===== config.mk =====
export PLATFORM = asap7
export DESIGN_NAME = sipo_deserializer
export DESIGN_NICKNAME = d
export VERILOG_FILES = /design/src/rtl/sipo_pkg.sv /design/src/rtl/sipo_out_stage.sv /design/src/rtl/sipo_deserializer.sv
export SDC_FILE = /design/constraint.sdc
export NUM_CORES = 1
export LEC_CHECK = 0
export BUFFER_PORTS_ARGS = -buffer_cell BUFx2_ASAP7_75t_R
export CAP_MARGIN = 20
export CORE_ASPECT_RATIO = 0.75
export CORE_UTILIZATION = 40
export CORNER = BC
export CTS_CLUSTER_DIAMETER = 10
export DETAILED_ROUTE_END_ITERATION = 10
export SYNTH_ARGS = -nofsm -noshare
export SYNTH_HDL_FRONTEND = slang
export SYNTH_SLANG_ARGS = --single-unit

===== constraint.sdc =====
# times in ps, capacitances in fF
create_clock -name clk -period 180 [get_ports clk]
set_input_delay 36 -clock clk [delete_from_list [all_inputs] [get_ports clk]]
set_output_delay 36 -clock clk [all_outputs]
set_load 1 [all_outputs]

===== src/rtl/sipo_pkg.sv =====
// Shared types and sizing helpers for the serial-in/parallel-out receiver.
package sipo_pkg;

  typedef enum logic [1:0] {
    IDLE   = 2'd0,
    SHIFT  = 2'd1,
    PARITY = 2'd2
  } sipo_state_t;

  // Counter must be able to hold WIDTH itself.
  function automatic int sipo_cnt_w(input int width);
    return $clog2(width + 1);
  endfunction

endpackage


===== src/rtl/sipo_out_stage.sv =====
// Output holding register: loads completed words, does valid/ready, flags overrun.
module sipo_out_stage
  import sipo_pkg::*;
#(
  parameter int WIDTH = 4
) (
  input  logic             clk,
  input  logic             reset,
  input  logic             load_i,
  input  logic [WIDTH-1:0] word_i,
  input  logic             ready_i,
  output logic [WIDTH-1:0] parallel_o,
  output logic             valid_o,
  output logic             overrun_o
);

  always_ff @(posedge clk) begin
    if (reset) begin
      parallel_o <= '0;
      valid_o    <= 1'b0;
      overrun_o  <= 1'b0;
    end else if (load_i) begin
      // A word leaving on this edge frees the slot for the incoming one.
      if (!valid_o || ready_i) begin
        parallel_o <= word_i;
        valid_o    <= 1'b1;
      end else begin
        overrun_o  <= 1'b1;
      end
    end else if (valid_o && ready_i) begin
      valid_o <= 1'b0;
    end
  end

endmodule


===== src/rtl/sipo_deserializer.sv =====
// LSB-first serial receiver assembling WIDTH-bit words.
// Optional even-parity bit per frame with SIPO_PARITY_CHECK_EN.
module sipo_deserializer
  import sipo_pkg::*;
#(
  parameter int WIDTH = 4
) (
  input  logic             clk,
  input  logic             reset,
  input  logic             serial_i,
  input  logic             valid_i,
  output logic [WIDTH-1:0] parallel_o,
  output logic             valid_o,
  input  logic             ready_i,
  output logic             busy_o,
  output logic             overrun_o,
  output logic             parity_err_o
);

  localparam int CW = sipo_cnt_w(WIDTH);

  sipo_state_t      state, state_n;
  logic [CW-1:0]    cnt, cnt_n;
  logic [WIDTH-1:0] sr, sr_n;
  logic             load;
`ifdef SIPO_PARITY_CHECK_EN
  logic             perr, perr_q;
`endif

  always_ff @(posedge clk) begin
    if (reset) begin
      state <= IDLE;
      cnt   <= '0;
      sr    <= '0;
    end else begin
      state <= state_n;
      cnt   <= cnt_n;
      sr    <= sr_n;
    end
  end

  always_comb begin
    state_n = state;
    cnt_n   = cnt;
    sr_n    = sr;
    load    = 1'b0;
`ifdef SIPO_PARITY_CHECK_EN
    perr    = 1'b0;
`endif
    case (state)
      IDLE: if (valid_i) begin
        sr_n    = {serial_i, sr[WIDTH-1:1]};
        cnt_n   = CW'(1);
        state_n = SHIFT;
      end
      SHIFT: if (valid_i) begin
        sr_n  = {serial_i, sr[WIDTH-1:1]};
        cnt_n = cnt + CW'(1);
        if (cnt == CW'(WIDTH - 1)) begin
`ifdef SIPO_PARITY_CHECK_EN
          state_n = PARITY;
`else
          load    = 1'b1;
          cnt_n   = '0;
          state_n = IDLE;
`endif
        end
      end
`ifdef SIPO_PARITY_CHECK_EN
      PARITY: if (valid_i) begin
        if (serial_i == ^sr) load = 1'b1;
        else                 perr = 1'b1;
        cnt_n   = '0;
        state_n = IDLE;
      end
`endif
      default: begin
        cnt_n   = '0;
        state_n = IDLE;
      end
    endcase
  end

  assign busy_o = (state != IDLE);

`ifdef SIPO_PARITY_CHECK_EN
  always_ff @(posedge clk) begin
    if (reset) perr_q <= 1'b0;
    else       perr_q <= perr;
  end
  assign parity_err_o = perr_q;
`else
  assign parity_err_o = 1'b0;
`endif

  // sr_n equals sr in PARITY, so it is the completed word in both builds.
  sipo_out_stage #(.WIDTH(WIDTH)) u_out (
    .clk       (clk),
    .reset     (reset),
    .load_i    (load),
    .word_i    (sr_n),
    .ready_i   (ready_i),
    .parallel_o(parallel_o),
    .valid_o   (valid_o),
    .overrun_o (overrun_o)
  );

endmodule


---- Word-level counts from Yosys, hierarchy flattened ----
Cells that the tools add are included.
cells by class
  $add $sub $neg .......................... 1
  equality and inequality tests ........... 6
  divide/modulo/power cells ............... 0
  bitwise logic cells ..................... 1
  magnitude comparators ................... 0
  reduce and logical (&&, ||, !) cells .... 12
  multiplexer cells ....................... 16
  shift-type cells ........................ 0
  $mul .................................... 0
operators by type and width
  cell                   number
  $mux W3                3
  $mux W4                2
  $reduce_and A2 Y1      4
  $mux W1                6
  $mux W2                3
  $ne A2 B2 Y1 const B   3
  $pmux W3 S2            1
  $pmux W2 S2            1
  $reduce_bool A2 Y1     2
  $add A3 B1 Y3 const B  1
  $eq A3 B2 Y1 const B   1
  $reduce_and A3 Y1      1
  $eq A2 B1 Y1 const B   1
  $logic_not A2 Y1       1
  $ne A2 B1 Y1 const B   1
  $reduce_or A2 Y1       1
  $logic_and A1 B1 Y1    1
  $logic_not A1 Y1       1
  $logic_or A1 B1 Y1     1
  $not A1 Y1             1
word-level totals
  memories ................................ 0
  output and inout port bits .............. 8
  register bits ........................... 15
  bits in writable memories ............... 0
  bits in read-only memories .............. 0
  latch bits .............................. 0

---- Logic depth before layout (Yosys ltp) ----
Gate-level depths: netlist (run 1).
  word-level depth ........................ 6
  depth in mapped cells ................... 6

---- Modules after synthesis ----
A second synthesis (run 1) with hierarchy kept.
unflattened totals
  cells, all modules ...................... 66
  area, all modules ....................... 9.083 µm²
by module, submodules not included
  module             instances  sequential area each (µm²)  area each (µm²)  cells each
  sipo_deserializer  1          2.333                       5.642            39
  sipo_out_stage     1          1.750                       3.441            27

---- Worst setup path before layout (run 1) ----
Ideal clock, no wire load.
  path type ............................... reg-to-reg
  from .................................... register cnt[0]
  to ...................................... register u_out.parallel_o[3]
  cell stages (with the launch flop) ...... 5
  data required time ...................... 164.8 ps
  period minus slack after synthesis ...... 135.5 ps
  data arrival time ....................... 120.3 ps
  library setup time ...................... 15.2 ps
  path slack .............................. 44.5 ps
  path through ............................ DFFHQNx1 -> INVx1 -> AND5x2 -> AND3x1 -> AO21x1
between the ends
  cells in the longest elaborated chain, start to end .. 5
RTL lines
  item                                RTL line                 text
  start: declaration                  sipo_deserializer.sv:23  logic [CW-1:0] cnt, cnt_n;
  start signal: assignment            sipo_deserializer.sv:37  cnt <= cnt_n;
  $eq A3 B2 Y1                        sipo_deserializer.sv:59  if (cnt == CW'(WIDTH - 1)) begin
  $mux W1                             sipo_deserializer.sv:59
  $mux W1                             sipo_deserializer.sv:56  SHIFT: if (valid_i) begin
  $mux W1                             sipo_deserializer.sv:50  case (state)
  $reduce_and A2 Y1 (no source line)  --
  end signal: assignment              sipo_out_stage.sv:25     parallel_o <= word_i;
  end: declaration                    sipo_out_stage.sv:12     output logic [WIDTH-1:0] parallel_o,
No other way between the ends.
A chain may end at the register's enable or synchronous reset.

---- Worst setup path in the final report (run 1) ----
  from .................................... register state[0]
  to ...................................... output port busy_o
between the ends
  cells in the longest elaborated chain, start to end .. 1
RTL lines
  item                      RTL line                 text
  start: declaration        sipo_deserializer.sv:22  sipo_state_t state, state_n;
  start signal: assignment  sipo_deserializer.sv:36  state <= state_n;
  $reduce_bool A2 Y1        sipo_deserializer.sv:84  assign busy_o = (state != IDLE);
  end: declaration          sipo_deserializer.sv:15  output logic busy_o,
No other way between the ends.

==> results of run 1 <==
placed cells by master, fill, tap and decap left out, types with 2 or more instances in the layout:
cell type and n:
OA211x2_ASAP7_75t_R 5, NOR2x1_ASAP7_75t_R 7, NAND2x1_ASAP7_75t_R 4, OR2x2_ASAP7_75t_R 2, BUFx2_ASAP7_75t_R 14, DFFHQNx1_ASAP7_75t_R 14, AND3x1_ASAP7_75t_R 5, AO21x1_ASAP7_75t_R 6
INVx1_ASAP7_75t_R 14, OA21x2_ASAP7_75t_R 2
area by class of cell:
class	instances	area (sq um)
clock buffers	4	0.335
tie cells	1	0.0437
well taps	30	0.875
flip-flops and latches	14	4.08
repair buffers	11	0.802
multi-input cells	38	3.81
inverters	16	0.773
fillers	132	12.0
power breakdown:
| group | total, mW | internal (mW) | switching [mW] |
|---|---|---|---|
| clock | 0.0743 | 0.0358 | 0.0385 |
| sequential | 0.124 | 0.120 | 0.00316 |
| combinational | 0.0197 | 0.00891 | 0.0108 |
worst max-delay path, stage by stage, from the launching register on:
cell and delay [ps]:
DFFHQNx1_ASAP7_75t_R 50, INVx1_ASAP7_75t_R 18, BUFx2_ASAP7_75t_R 17
worst max-delay path by stage:
stage	startpoint	to	slack [ps]	cells after the start
floorplan	cnt[0]	u_out.parallel_o[3]	44	4
global placement	valid_i	u_out.overrun_o	30	5
detailed placement	valid_i	u_out.overrun_o	28	5
CTS	state[0]	busy_o	26	2
global route	state[0]	busy_o	22	2
finish	state[0]	busy_o	27	2
routing by layer:
| metal | wire length, microns | GRT usage [%] | up-vias |
|---|---|---|---|
| M1 | - | - | 253 |
| M7 | 0 | 0 | - |
| M2 | 60 | 8.85 | 295 |
| M5 | 4 | 1.73 | 0 |
| M3 | 53 | 6.50 | 21 |
| M6 | 0 | 0 | 0 |
| M4 | 12 | 2.77 | 9 |
state kept, by name, summed over array words and instances (netlist names):
signal,cells
u_out.valid_o,1
sr,4
cnt,3
u_out.overrun_o,1
u_out.parallel_o,4
state,1
metrics by stage:
step / cells / utilization, % / setup slack (ps) / total power, mW / hold slack, ps
floorplan: 76 / - / 44.5 / 0.150 / 44.6
global placement: 110 / 45.6 / 29.9 / 0.148 / 46.0
detailed placement: 110 / 45.6 / 28.5 / 0.148 / 46.0
CTS: 114 / 47.1 / 26.5 / 0.219 / 21.0
global route: 114 / 47.1 / 21.8 / 0.224 / 21.2
finish: 114 / 47.1 / 27.3 / 0.218 / 20.8
kinds of logic after synthesis:
| family | Yosys count |
|---|---|
| other | 1 |
| AOI/OAI and AO/OA | 16 |
| DFF | 14 |
| and+or+nand+nor | 22 |
| buffers and inverters | 23 |
==> out/results.tsv, run 1 <==
stage	metric	value	unit
grt	GRT Overall Usage	4.01	%
min_path	critical hold path startpoint	reset	
critical_path	critical path class	flop to primary output	
layout	area delta synth->final	11.9	%
critical_path	internal reg-to-reg setup slack	42	ps
critical_path	launching point of the worst reg2reg path	cnt[0]	
clock_tree	clock latency on the worst-skew pair	31	ps
yosys	xor/xnor share of the synthesized area	0	%
critical_path	endpoint type of the worst setup path	primary output	
layout	# nets final	90	
yosys	Yosys warning total	1	
yosys	area fraction of the dominant cell type after synthesis	42.6	%
min_path	worst hold path cell count	2	
critical_path	end of the worst register-to-register path	u_out.parallel_o[2]	
sta	Period Utilization, post-route	84.8	%
die	Initial Utilization	42.1	%
clock_tree	CTS tree	built	
power	peak supply drop	6.13	mV
sta	clock period minus worst slack	153	ps
layout	share of final-layout standard cells stronger than drive strength 1	34.5	%
yosys	leading register cell type out of synthesis	DFFHQNx1_ASAP7_75t_R	
clock_tree	Clock transition at path regs	19	ps
grt	total overflow reported by the global router	0	
die	die outline height	6.24	microns
placed_design	DP HPWL	103	microns
clock_tree	post-CTS setup buffers	0	
critical_path	maximum fanout encountered on the critical timing path	5	
sta	Worst Max-Slew Pin Slew	44.9	ps
sta	summed negative setup slack over all endpoints	0	ps
yosys	cell type with the largest total area after synthesis	DFFHQNx1_ASAP7_75t_R	
routing	detailed-route wire length	131	microns
critical_path	Required @ worst endpoint	144	ps
die	horizontal die dimension	7.65	microns
yosys	number of register bits inferred by synthesis	14	
power	leakage power of the design	6.17	nW
yosys	simple logic cell fraction of the synthesized area	22.5	%
power	ratio of total power to cell area	20300	mW/mm^2
routing	router iterations before antenna repair	2	
clock_tree	CTS Hold Bufs	0	
yosys	post-synthesis cell area	9.58	sq um
yosys	compound-gate portion of the synthesized area	17.2	%
yosys	post-synthesis cell type count	21	
yosys	Avg Cell Area, Syn	0.126	sq um
run	total of max-cap violations	0	
yosys	post-synthesis sequential area ratio	42.6	%
die	# IOs	13	
sta	setup violators final	0	
sta	number of endpoints with negative hold slack in the final report	0	
sta	fin. max-slew vios	0	
clock_tree	post-cts sizing count	0	
yosys	syn_nets	81	
critical_path	Setup crit start kind	flop	
routing	post-detailed-route DRC marker count	0	
routing	post-route ant nets	0	
min_path	Min-Delay Path Class	input pin to flop	
clock_tree	CTS root buf	BUFx2_ASAP7_75t_R	
sta	worst clock skew on the final layout	1.97	ps
layout	diodes inserted	0	
critical_path	cell depth of the worst flop-to-flop path	4	
die	Core ar.	22.7	sq um
yosys	top cells by area in the synthesized netlist	DFFHQNx1_ASAP7_75t_R 43%, BUFx6f_ASAP7_75t_R 7.6%, INVx1_ASAP7_75t_R 6.4%, NOR2x1_ASAP7_75t_R 6.4%, OA211x2_ASAP7_75t_R 6.1%	
grt	global-route wire length before repair	225	microns
run_status	outcome	completed	
critical_path	Data arrival, critical path	117	ps
routing	total via count after detailed routing	578	
yosys	main combinational cell family by area after synthesis	simple AND/OR/NAND/NOR gates	
die	number of placement rows	15	
routing	number of DRC violations after detailed-routing iteration 0	34	
sta	highest clock rate	6.55	GHz
sta	Rel. slew slack	86.0	%
yosys	proportion of synthesized flip-flops having asynchronous set or reset	0	%
routing	post-detailed-route wirelength per cell	1.15	microns
min_path	terminating pin of the worst hold path	u_out.valid_o	
clock_tree	Clock Path Buffers	2	
grt	vias in the first global route	557	
routing	via density per instance	5.07	
yosys	most common library cells after synthesis	14 x DFFHQNx1_ASAP7_75t_R, 14 x INVx1_ASAP7_75t_R, 7 x NOR2x1_ASAP7_75t_R	
placed_design	placer congestion estimate	0.459	
clock_tree	clock sink total	14	
yosys	post-synthesis cell count	76	
placed_design	IO buf count	11	
clock_tree	H-tree lvl count	1	
die	Die ar.	47.7	sq um
layout	final cell area excluding filler cells	10.7	sq um
grt	pin count of the biggest net entering global routing	15	
placed_design	Post-Place Cell Area	10.4	sq um
yosys	post-synthesis adder-cell area fraction	0	%
sta	RSZ-0062 raised after global routing	no	
clock_tree	Num CTS Buffers	3	
Power figures use the tool's default switching activity.
==> run 2, diff against run 1 <==
--- a/config.mk
+++ b/config.mk
@@ -5,6 +5,7 @@
 export SDC_FILE = /design/constraint.sdc
 export NUM_CORES = 1
 export LEC_CHECK = 0
+export ABC_AREA = 1
 export BUFFER_PORTS_ARGS = -buffer_cell BUFx2_ASAP7_75t_R
 export CAP_MARGIN = 20
 export CORE_ASPECT_RATIO = 0.75
==> constraint.sdc (replaced) <==
# times in ps, capacitances in fF
create_clock -name clk -period 140 [get_ports clk]
set_input_delay 28 -clock clk [delete_from_list [all_inputs] [get_ports clk]]
set_output_delay 28 -clock clk [all_outputs]
set_load 1 [all_outputs]
==> out/results.tsv, run 2 <==
stage	metric	value	unit
grt	GRT Overall Usage	4.05	%
power	power share of the sequential group	59.5	%
critical_path	internal reg-to-reg setup slack	7	ps
power	total design power	266	uW
routing	post-route ant nets	0	
routing	total via count after detailed routing	612	
critical_path	Setup crit start kind	flop	
sta	Rel. slew slack	85.5	%
die	Core ar.	23.2	sq um
yosys	Yosys warning total	1	
routing	post-detailed-route DRC marker count	0	
layout	most frequent standard cell in the layout excluding fill and tap cells	BUFx2_ASAP7_75t_R	
run	total of max-cap violations	0	
sta	fin. max-slew vios	0	
placed_design	Post-Place Cell Area	11.9	sq um
min_path	Min-Delay Path Class	input pin to flop	
die	horizontal die dimension	7.78	microns
power	leakage power of the design	7.33	nW
power	power dissipated by switching net loads	68.2	uW
sta	Period Utilization, post-route	96.2	%
critical_path	cell breakdown of the critical path	INVx2, BUFx2	
power	Comb pwr share	12.6	%
yosys	leading register cell type out of synthesis	DFFHQNx1_ASAP7_75t_R	
sta	highest clock rate	7.43	GHz
die	# IOs	13	
critical_path	Worst Path Buf+Inv	2	
yosys	top cells by area in the synthesized netlist	DFFHQNx1_ASAP7_75t_R 41%, OAI21x1_ASAP7_75t_R 10%, NAND3x1_ASAP7_75t_R 8.0%, AOI21x1_ASAP7_75t_R 5.8%, INVx1_ASAP7_75t_R 5.2%	
routing	detailed-route wire length	145	microns
power	ratio of total power to cell area	21500	mW/mm^2
critical_path	path length in cells of the critical path	2	
die	die outline height	6.34	microns
yosys	cell type with the largest total area after synthesis	DFFHQNx1_ASAP7_75t_R	
clock_tree	Clock transition at path regs	17	ps
power	Clk network pwr share	27.9	%
clock_tree	CTS root buf	BUFx2_ASAP7_75t_R	
yosys	post-synthesis cell area	10.0	sq um
routing	via density per instance	5.02	
grt	vias in the first global route	606	
layout	area delta synth->final	23.1	%
grt	total overflow reported by the global router	0	
critical_path	cell depth of the worst flop-to-flop path	6	
layout	commonest cells after routing, fill and taps aside	14 x BUFx2_ASAP7_75t_R, 13 x DFFHQNx1_ASAP7_75t_R, 12 x INVx1_ASAP7_75t_R, 9 x OAI21x1_ASAP7_75t_R, 8 x BUFx3_ASAP7_75t_R	
clock_tree	clock sink total	14	
critical_path	family with the most delay on the worst path	flip-flops	
routing	post-detailed-route wirelength per cell	1.19	microns
yosys	cell with the most instances after synthesis	DFFHQNx1_ASAP7_75t_R	
die	Die ar.	49.3	sq um
sta	worst clock skew on the final layout	1.61	ps
sta	RSZ-0062 raised after global routing	no	
clock_tree	CTS Hold Bufs	0	
die	number of placement rows	15	
clock_tree	H-tree lvl count	1	
critical_path	endpoint type of the worst setup path	primary output	
critical_path	critical path class	flop to primary output	
critical_path	Data arrival, critical path	107	ps
critical_path	launching point of the worst reg2reg path	state[0]	
layout	Largest regs	sr (4), u_out.parallel_o (4), cnt (3)	
layout	diodes inserted	0	
die	Initial Utilization	43.3	%
sta	number of endpoints with negative hold slack in the final report	0	
clock_tree	Clock Path Buffers	2	
placed_design	IO buf count	11	
placed_design	placer congestion estimate	0.472	
critical_path	cell with the largest stage delay on the worst path	DFFHQNx2_ASAP7_75t_R	
critical_path	Required @ worst endpoint	112	ps
power	net switching share of the total power	25.6	%
layout	# nets final	99	
yosys	number of register bits inferred by synthesis	14	
yosys	area fraction of the dominant cell type after synthesis	40.7	%
yosys	syn_nets	78	
sta	setup violators final	0	
run_status	outcome	completed	
sta	clock period minus worst slack	135	ps
routing	number of DRC violations after detailed-routing iteration 0	15	
yosys	most common library cells after synthesis	14 x DFFHQNx1_ASAP7_75t_R, 12 x INVx1_ASAP7_75t_R, 9 x OAI21x1_ASAP7_75t_R	
sta	summed negative setup slack over all endpoints	0	ps
yosys	Avg Cell Area, Syn	0.137	sq um
routing	router iterations before antenna repair	2	
grt	pin count of the biggest net entering global routing	9	
critical_path	end of the worst register-to-register path	u_out.parallel_o[0]	
critical_path	critical path endpoint	busy_o	
clock_tree	clock latency on the worst-skew pair	30	ps
clock_tree	CTS tree	built	
clock_tree	Num CTS Buffers	3	
critical_path	crit-path max cell delay	53	ps
yosys	proportion of synthesized flip-flops having asynchronous set or reset	0	%
placed_design	DP HPWL	117	microns
sta	Worst Max-Slew Pin Slew	46.5	ps
grt	global-route wire length before repair	245	microns
critical_path	origin of the worst setup path	state[0]	
layout	final cell area excluding filler cells	12.3	sq um
critical_path	maximum fanout encountered on the critical timing path	4	
power	peak supply drop	8.10	mV
layout	share of final-layout standard cells stronger than drive strength 1	41.3	%
yosys	post-synthesis cell count	73	
yosys	post-synthesis sequential area ratio	40.7	%
yosys	post-synthesis cell type count	19	
power	internal power	198	uW
[run 2: per-layer routing]
metal / GRT usage [%] / up-vias / share of wire [%] / wire length [microns]
M6: 0 / 0 / 0 / 0
M5: 2.25 / 0 / 3.4 / 5
M3: 6.17 / 27 / 43 / 63
M2: 9.58 / 310 / 43 / 62
M1: - / 265 / - / -
M4: 2.33 / 10 / 9.7 / 14
M7: 0 / - / 0 / 0
[run 2: power by group through the flow]
| stage | logic (mW) | registers, mW | clock network [mW] |
|---|---|---|---|
| 4_1_cts | 0.0301 | 0.158 | 0.0760 |
| 6_report | 0.0335 | 0.158 | 0.0742 |
| 5_1_grt | 0.0352 | 0.158 | 0.0816 |
| 3_3_place_gp | 0.0300 | 0.164 | 0 |
| 3_5_place_dp | 0.0300 | 0.164 | 0 |
| 2_1_floorplan | 0.0234 | 0.164 | 0 |
[run 2: how the worst min path moves through the flow]
stage                   startpoint                  end  depth (start not counted)
2_1_floorplan                reset  u_out.parallel_o[0]                          2
3_3_place_gp   u_out.parallel_o[2]  u_out.parallel_o[2]                          3
3_5_place_dp   u_out.parallel_o[2]  u_out.parallel_o[2]                          3
4_1_cts                      reset  u_out.parallel_o[2]                          3
5_1_grt                      reset  u_out.parallel_o[0]                          3
6_report                     reset  u_out.parallel_o[1]                          3
[run 2: kinds of logic after synthesis]
kind of cell | share of synthesized area [%]
AO/OA/AOI/OAI | 23.3
buffers and inverters | 10.8
flip-flops | 40.7
other | 0.436
AND/OR/NAND/NOR | 24.9
[run 2: metrics by stage]
step / setup WS (ps) / std cells / hold slack (ps) / util, %
after floorplan: 11.3 / 73 / 42.2 / -
after global placement: 5.33 / 116 / 43.2 / 51.1
after detailed placement: 4.78 / 116 / 43.4 / 51.1
after CTS: 0.485 / 119 / 18.3 / 52.1
after global routing: 1.41 / 122 / 17.3 / 53.3
final: 5.33 / 122 / 18.5 / 53.3
[run 2: repair_timing]
item,4_1_cts,5_1_grt
setup buffers,0,3
endpoints found under the setup margin,1,1
resized for setup,1,0
[run 2: cell type report]
class	count	area, sq um
Tie cell	1	0.0437
Multi-Input combinational cell	40	4.83
Fill cell	142	10.8
Clock buffer	3	0.219
Timing Repair Buffer	19	1.50
Tap cell	30	0.875
Inverter	15	0.787
Sequential cell	14	4.10
[run 2: worst register-to-register path, delay by kind of cell (launching register included)]
kind                   cells  stage delay [ps]
AOI/OAI and AO/OA          1               10
DFF                        1               53
buffers and inverters      2               23
and+or+nand+nor            3               39
==> run 3, diff against run 2 <==
==> constraint.sdc (replaced) <==
# times in ps, capacitances in fF
create_clock -name clk -period 110 [get_ports clk]
set_input_delay 5.5 -clock clk [delete_from_list [all_inputs] [get_ports clk]]
set_output_delay 5.5 -clock clk [all_outputs]
set_load 1 [all_outputs]
==> out/results.tsv, run 3 (synthesized netlist as in run 2, its figures left out) <==
stage	metric	value	unit
routing	post-route ant nets	0	
power	ratio of total power to cell area	28400	mW/mm^2
grt	pin count of the biggest net entering global routing	9	
power	total design power	379	uW
sta	Period Utilization, post-route	110	%
min_path	Min-Delay Path Class	input pin to flop	
clock_tree	H-tree lvl count	1	
placed_design	placer congestion estimate	0.469	
clock_tree	clock latency on the worst-skew pair	32	ps
critical_path	Data arrival, critical path	146	ps
layout	diodes inserted	0	
critical_path	maximum fanout encountered on the critical timing path	5	
sta	clock period minus worst slack	121	ps
clock_tree	CTS tree	built	
power	internal power	281	uW
layout	share of final-layout standard cells stronger than drive strength 1	49.5	%
die	horizontal die dimension	7.78	microns
power	peak supply drop	12.4	mV
clock_tree	Num CTS Buffers	3	
layout	area delta synth->final	32.7	%
routing	detailed-route wire length	159	microns
placed_design	IO buf count	11	
layout	final cell area excluding filler cells	13.3	sq um
run_status	outcome	finished with violations	
routing	post-detailed-route wirelength per cell	1.21	microns
power	Comb pwr share	14.1	%
critical_path	Required @ worst endpoint	135	ps
sta	Worst Max-Slew Pin Slew	44.5	ps
sta	number of endpoints with negative hold slack in the final report	0	
layout	Post-Layout Cell Count	131	
placed_design	Post-Place Cell Area	12.6	sq um
sta	RSZ-0062 raised after global routing	yes	
power	leakage power of the design	8.36	nW
sta	Worst Setup Slack, final	-11.1	ps
die	# IOs	13	
grt	total overflow reported by the global router	0	
layout	# nets final	107	
sta	worst clock skew on the final layout	1.86	ps
grt	global-route wire length before repair	273	microns
die	die outline height	6.34	microns
power	power dissipated by switching net loads	98.0	uW
routing	number of DRC violations after detailed-routing iteration 0	14	
clock_tree	CTS root buf	BUFx2_ASAP7_75t_R	
placed_design	Placed Cells incl. Taps	123	
routing	router iterations before antenna repair	2	
power	net switching share of the total power	25.9	%
die	Initial Utilization	43.3	%
critical_path	critical path class	flop to flop	
critical_path	origin of the worst setup path	state[0]	
grt	vias in the first global route	663	
sta	setup violators final	10	
layout	most frequent standard cell in the layout excluding fill and tap cells	BUFx3_ASAP7_75t_R	
sta	fin. max-slew vios	0	
routing	total via count after detailed routing	646	
critical_path	endpoint type of the worst setup path	flop	
layout	commonest cells after routing, fill and taps aside	15 x BUFx3_ASAP7_75t_R, 14 x BUFx2_ASAP7_75t_R, 12 x DFFHQNx1_ASAP7_75t_R, 11 x INVx1_ASAP7_75t_R, 9 x OAI21x1_ASAP7_75t_R	
critical_path	launching point of the worst reg2reg path	state[0]	
power	power share of the sequential group	52.9	%
die	number of placement rows	15	
run_status	violations in the final reports	setup timing	
clock_tree	clock sink total	14	
critical_path	end of the worst register-to-register path	u_out.overrun_o	
critical_path	cell depth of the worst flop-to-flop path	5	
sta	highest clock rate	8.26	GHz
clock_tree	Clock Path Buffers	2	
critical_path	Setup crit start kind	flop	
critical_path	critical path endpoint	u_out.overrun_o	
sta	summed negative setup slack over all endpoints	-71.6	ps
power	Clk network pwr share	33.0	%
clock_tree	Clock transition at path regs	19	ps
die	Die ar.	49.3	sq um
critical_path	internal reg-to-reg setup slack	-11	ps
routing	post-detailed-route DRC marker count	0	
layout	Largest regs	sr (4), u_out.parallel_o (4), cnt (3)	
layout	count of filler cells inserted in the layout	128	
placed_design	DP HPWL	125	microns
routing	via density per instance	4.93	
grt	GRT Overall Usage	4.51	%
run	total of max-cap violations	0	
die	Core ar.	23.2	sq um
sta	Rel. slew slack	86.1	%
==> run 3: changes by cell type in the layout (fill, tap and decap cells not counted), sizes merged <==
cell / previous run / this run
BUF: 22 / 31
==> run 3: per-stage QoR <==
step | hold WS [ps] | utilization (%) | setup slack, ps
2_1_floorplan | 19.7 | - | -13.1
3_3_place_gp | 30.5 | 54.2 | -11.7
3_5_place_dp | 30.5 | 54.2 | -12.3
4_1_cts | 1.56 | 57.4 | -10.5
5_1_grt | 0.659 | 57.4 | -14.5
6_report | 1.29 | 57.4 | -11.1
==> run 3: routing by layer <==
| layer | GRT usage [%] | vias to the layer above | routed length [microns] |
|---|---|---|---|
| M1 | - | 282 | - |
| M2 | 10.2 | 338 | 69 |
| M4 | 3.20 | 8 | 11 |
| M3 | 7.59 | 18 | 71 |
| M6 | 0 | 0 | 0 |
| M5 | 1.56 | 0 | 7 |
| M7 | 0 | - | 0 |
==> run 3: how the worst min path moves through the flow <==
stage	startpoint	endpoint	slack, ps	cells past startpoint
finish	serial_i	sr[3]	1	4
global route	serial_i	sr[3]	0.7	4
CTS	serial_i	sr[3]	2	4
detailed placement	reset	u_out.parallel_o[0]	31	3
global placement	reset	u_out.parallel_o[1]	30	3
floorplan	reset	u_out.parallel_o[0]	20	2
==> run 3: what timing repair did <==
item,CTS,global route
hold buffers,1,0
hold endpoints to repair,5,0
setup buffers,3,1
pin swaps,3,2
setup endpoints to repair,10,11
gates resized for setup,1,0
==> run 3: power groups by stage <==
stage	logic, mW	registers, mW	clock network, mW
CTS	0.0537	0.200	0.126
finish	0.0533	0.200	0.125
global route	0.0558	0.200	0.131
floorplan	0.0299	0.209	0
detailed placement	0.0469	0.208	0
global placement	0.0468	0.208	0
==> run 3: final cells by class <==
| cell class | instances | area (sq um) | area share, % |
|---|---|---|---|
| Timing Repair Buffer | 27 | 2.26 | 17.0 |
| Inverter | 15 | 0.802 | 6.02 |
| Tie cell | 1 | 0.0437 | 0.329 |
| Clock buffer | 4 | 0.335 | 2.52 |
| Tap cell | 30 | 0.875 | 6.57 |
| Multi-Input combinational cell | 40 | 4.88 | 36.7 |
| Sequential cell | 14 | 4.11 | 30.9 |
==> run 3: worst max-delay path, cell delays in order, from the launching register on <==
cell and delay (ps):
DFFHQNx2_ASAP7_75t_R 48, BUFx6f_ASAP7_75t_R 17, NOR2x2_ASAP7_75t_R 10, NAND3x2_ASAP7_75t_R 13, NOR2x1_ASAP7_75t_R 9, OA21x2_ASAP7_75t_R 16
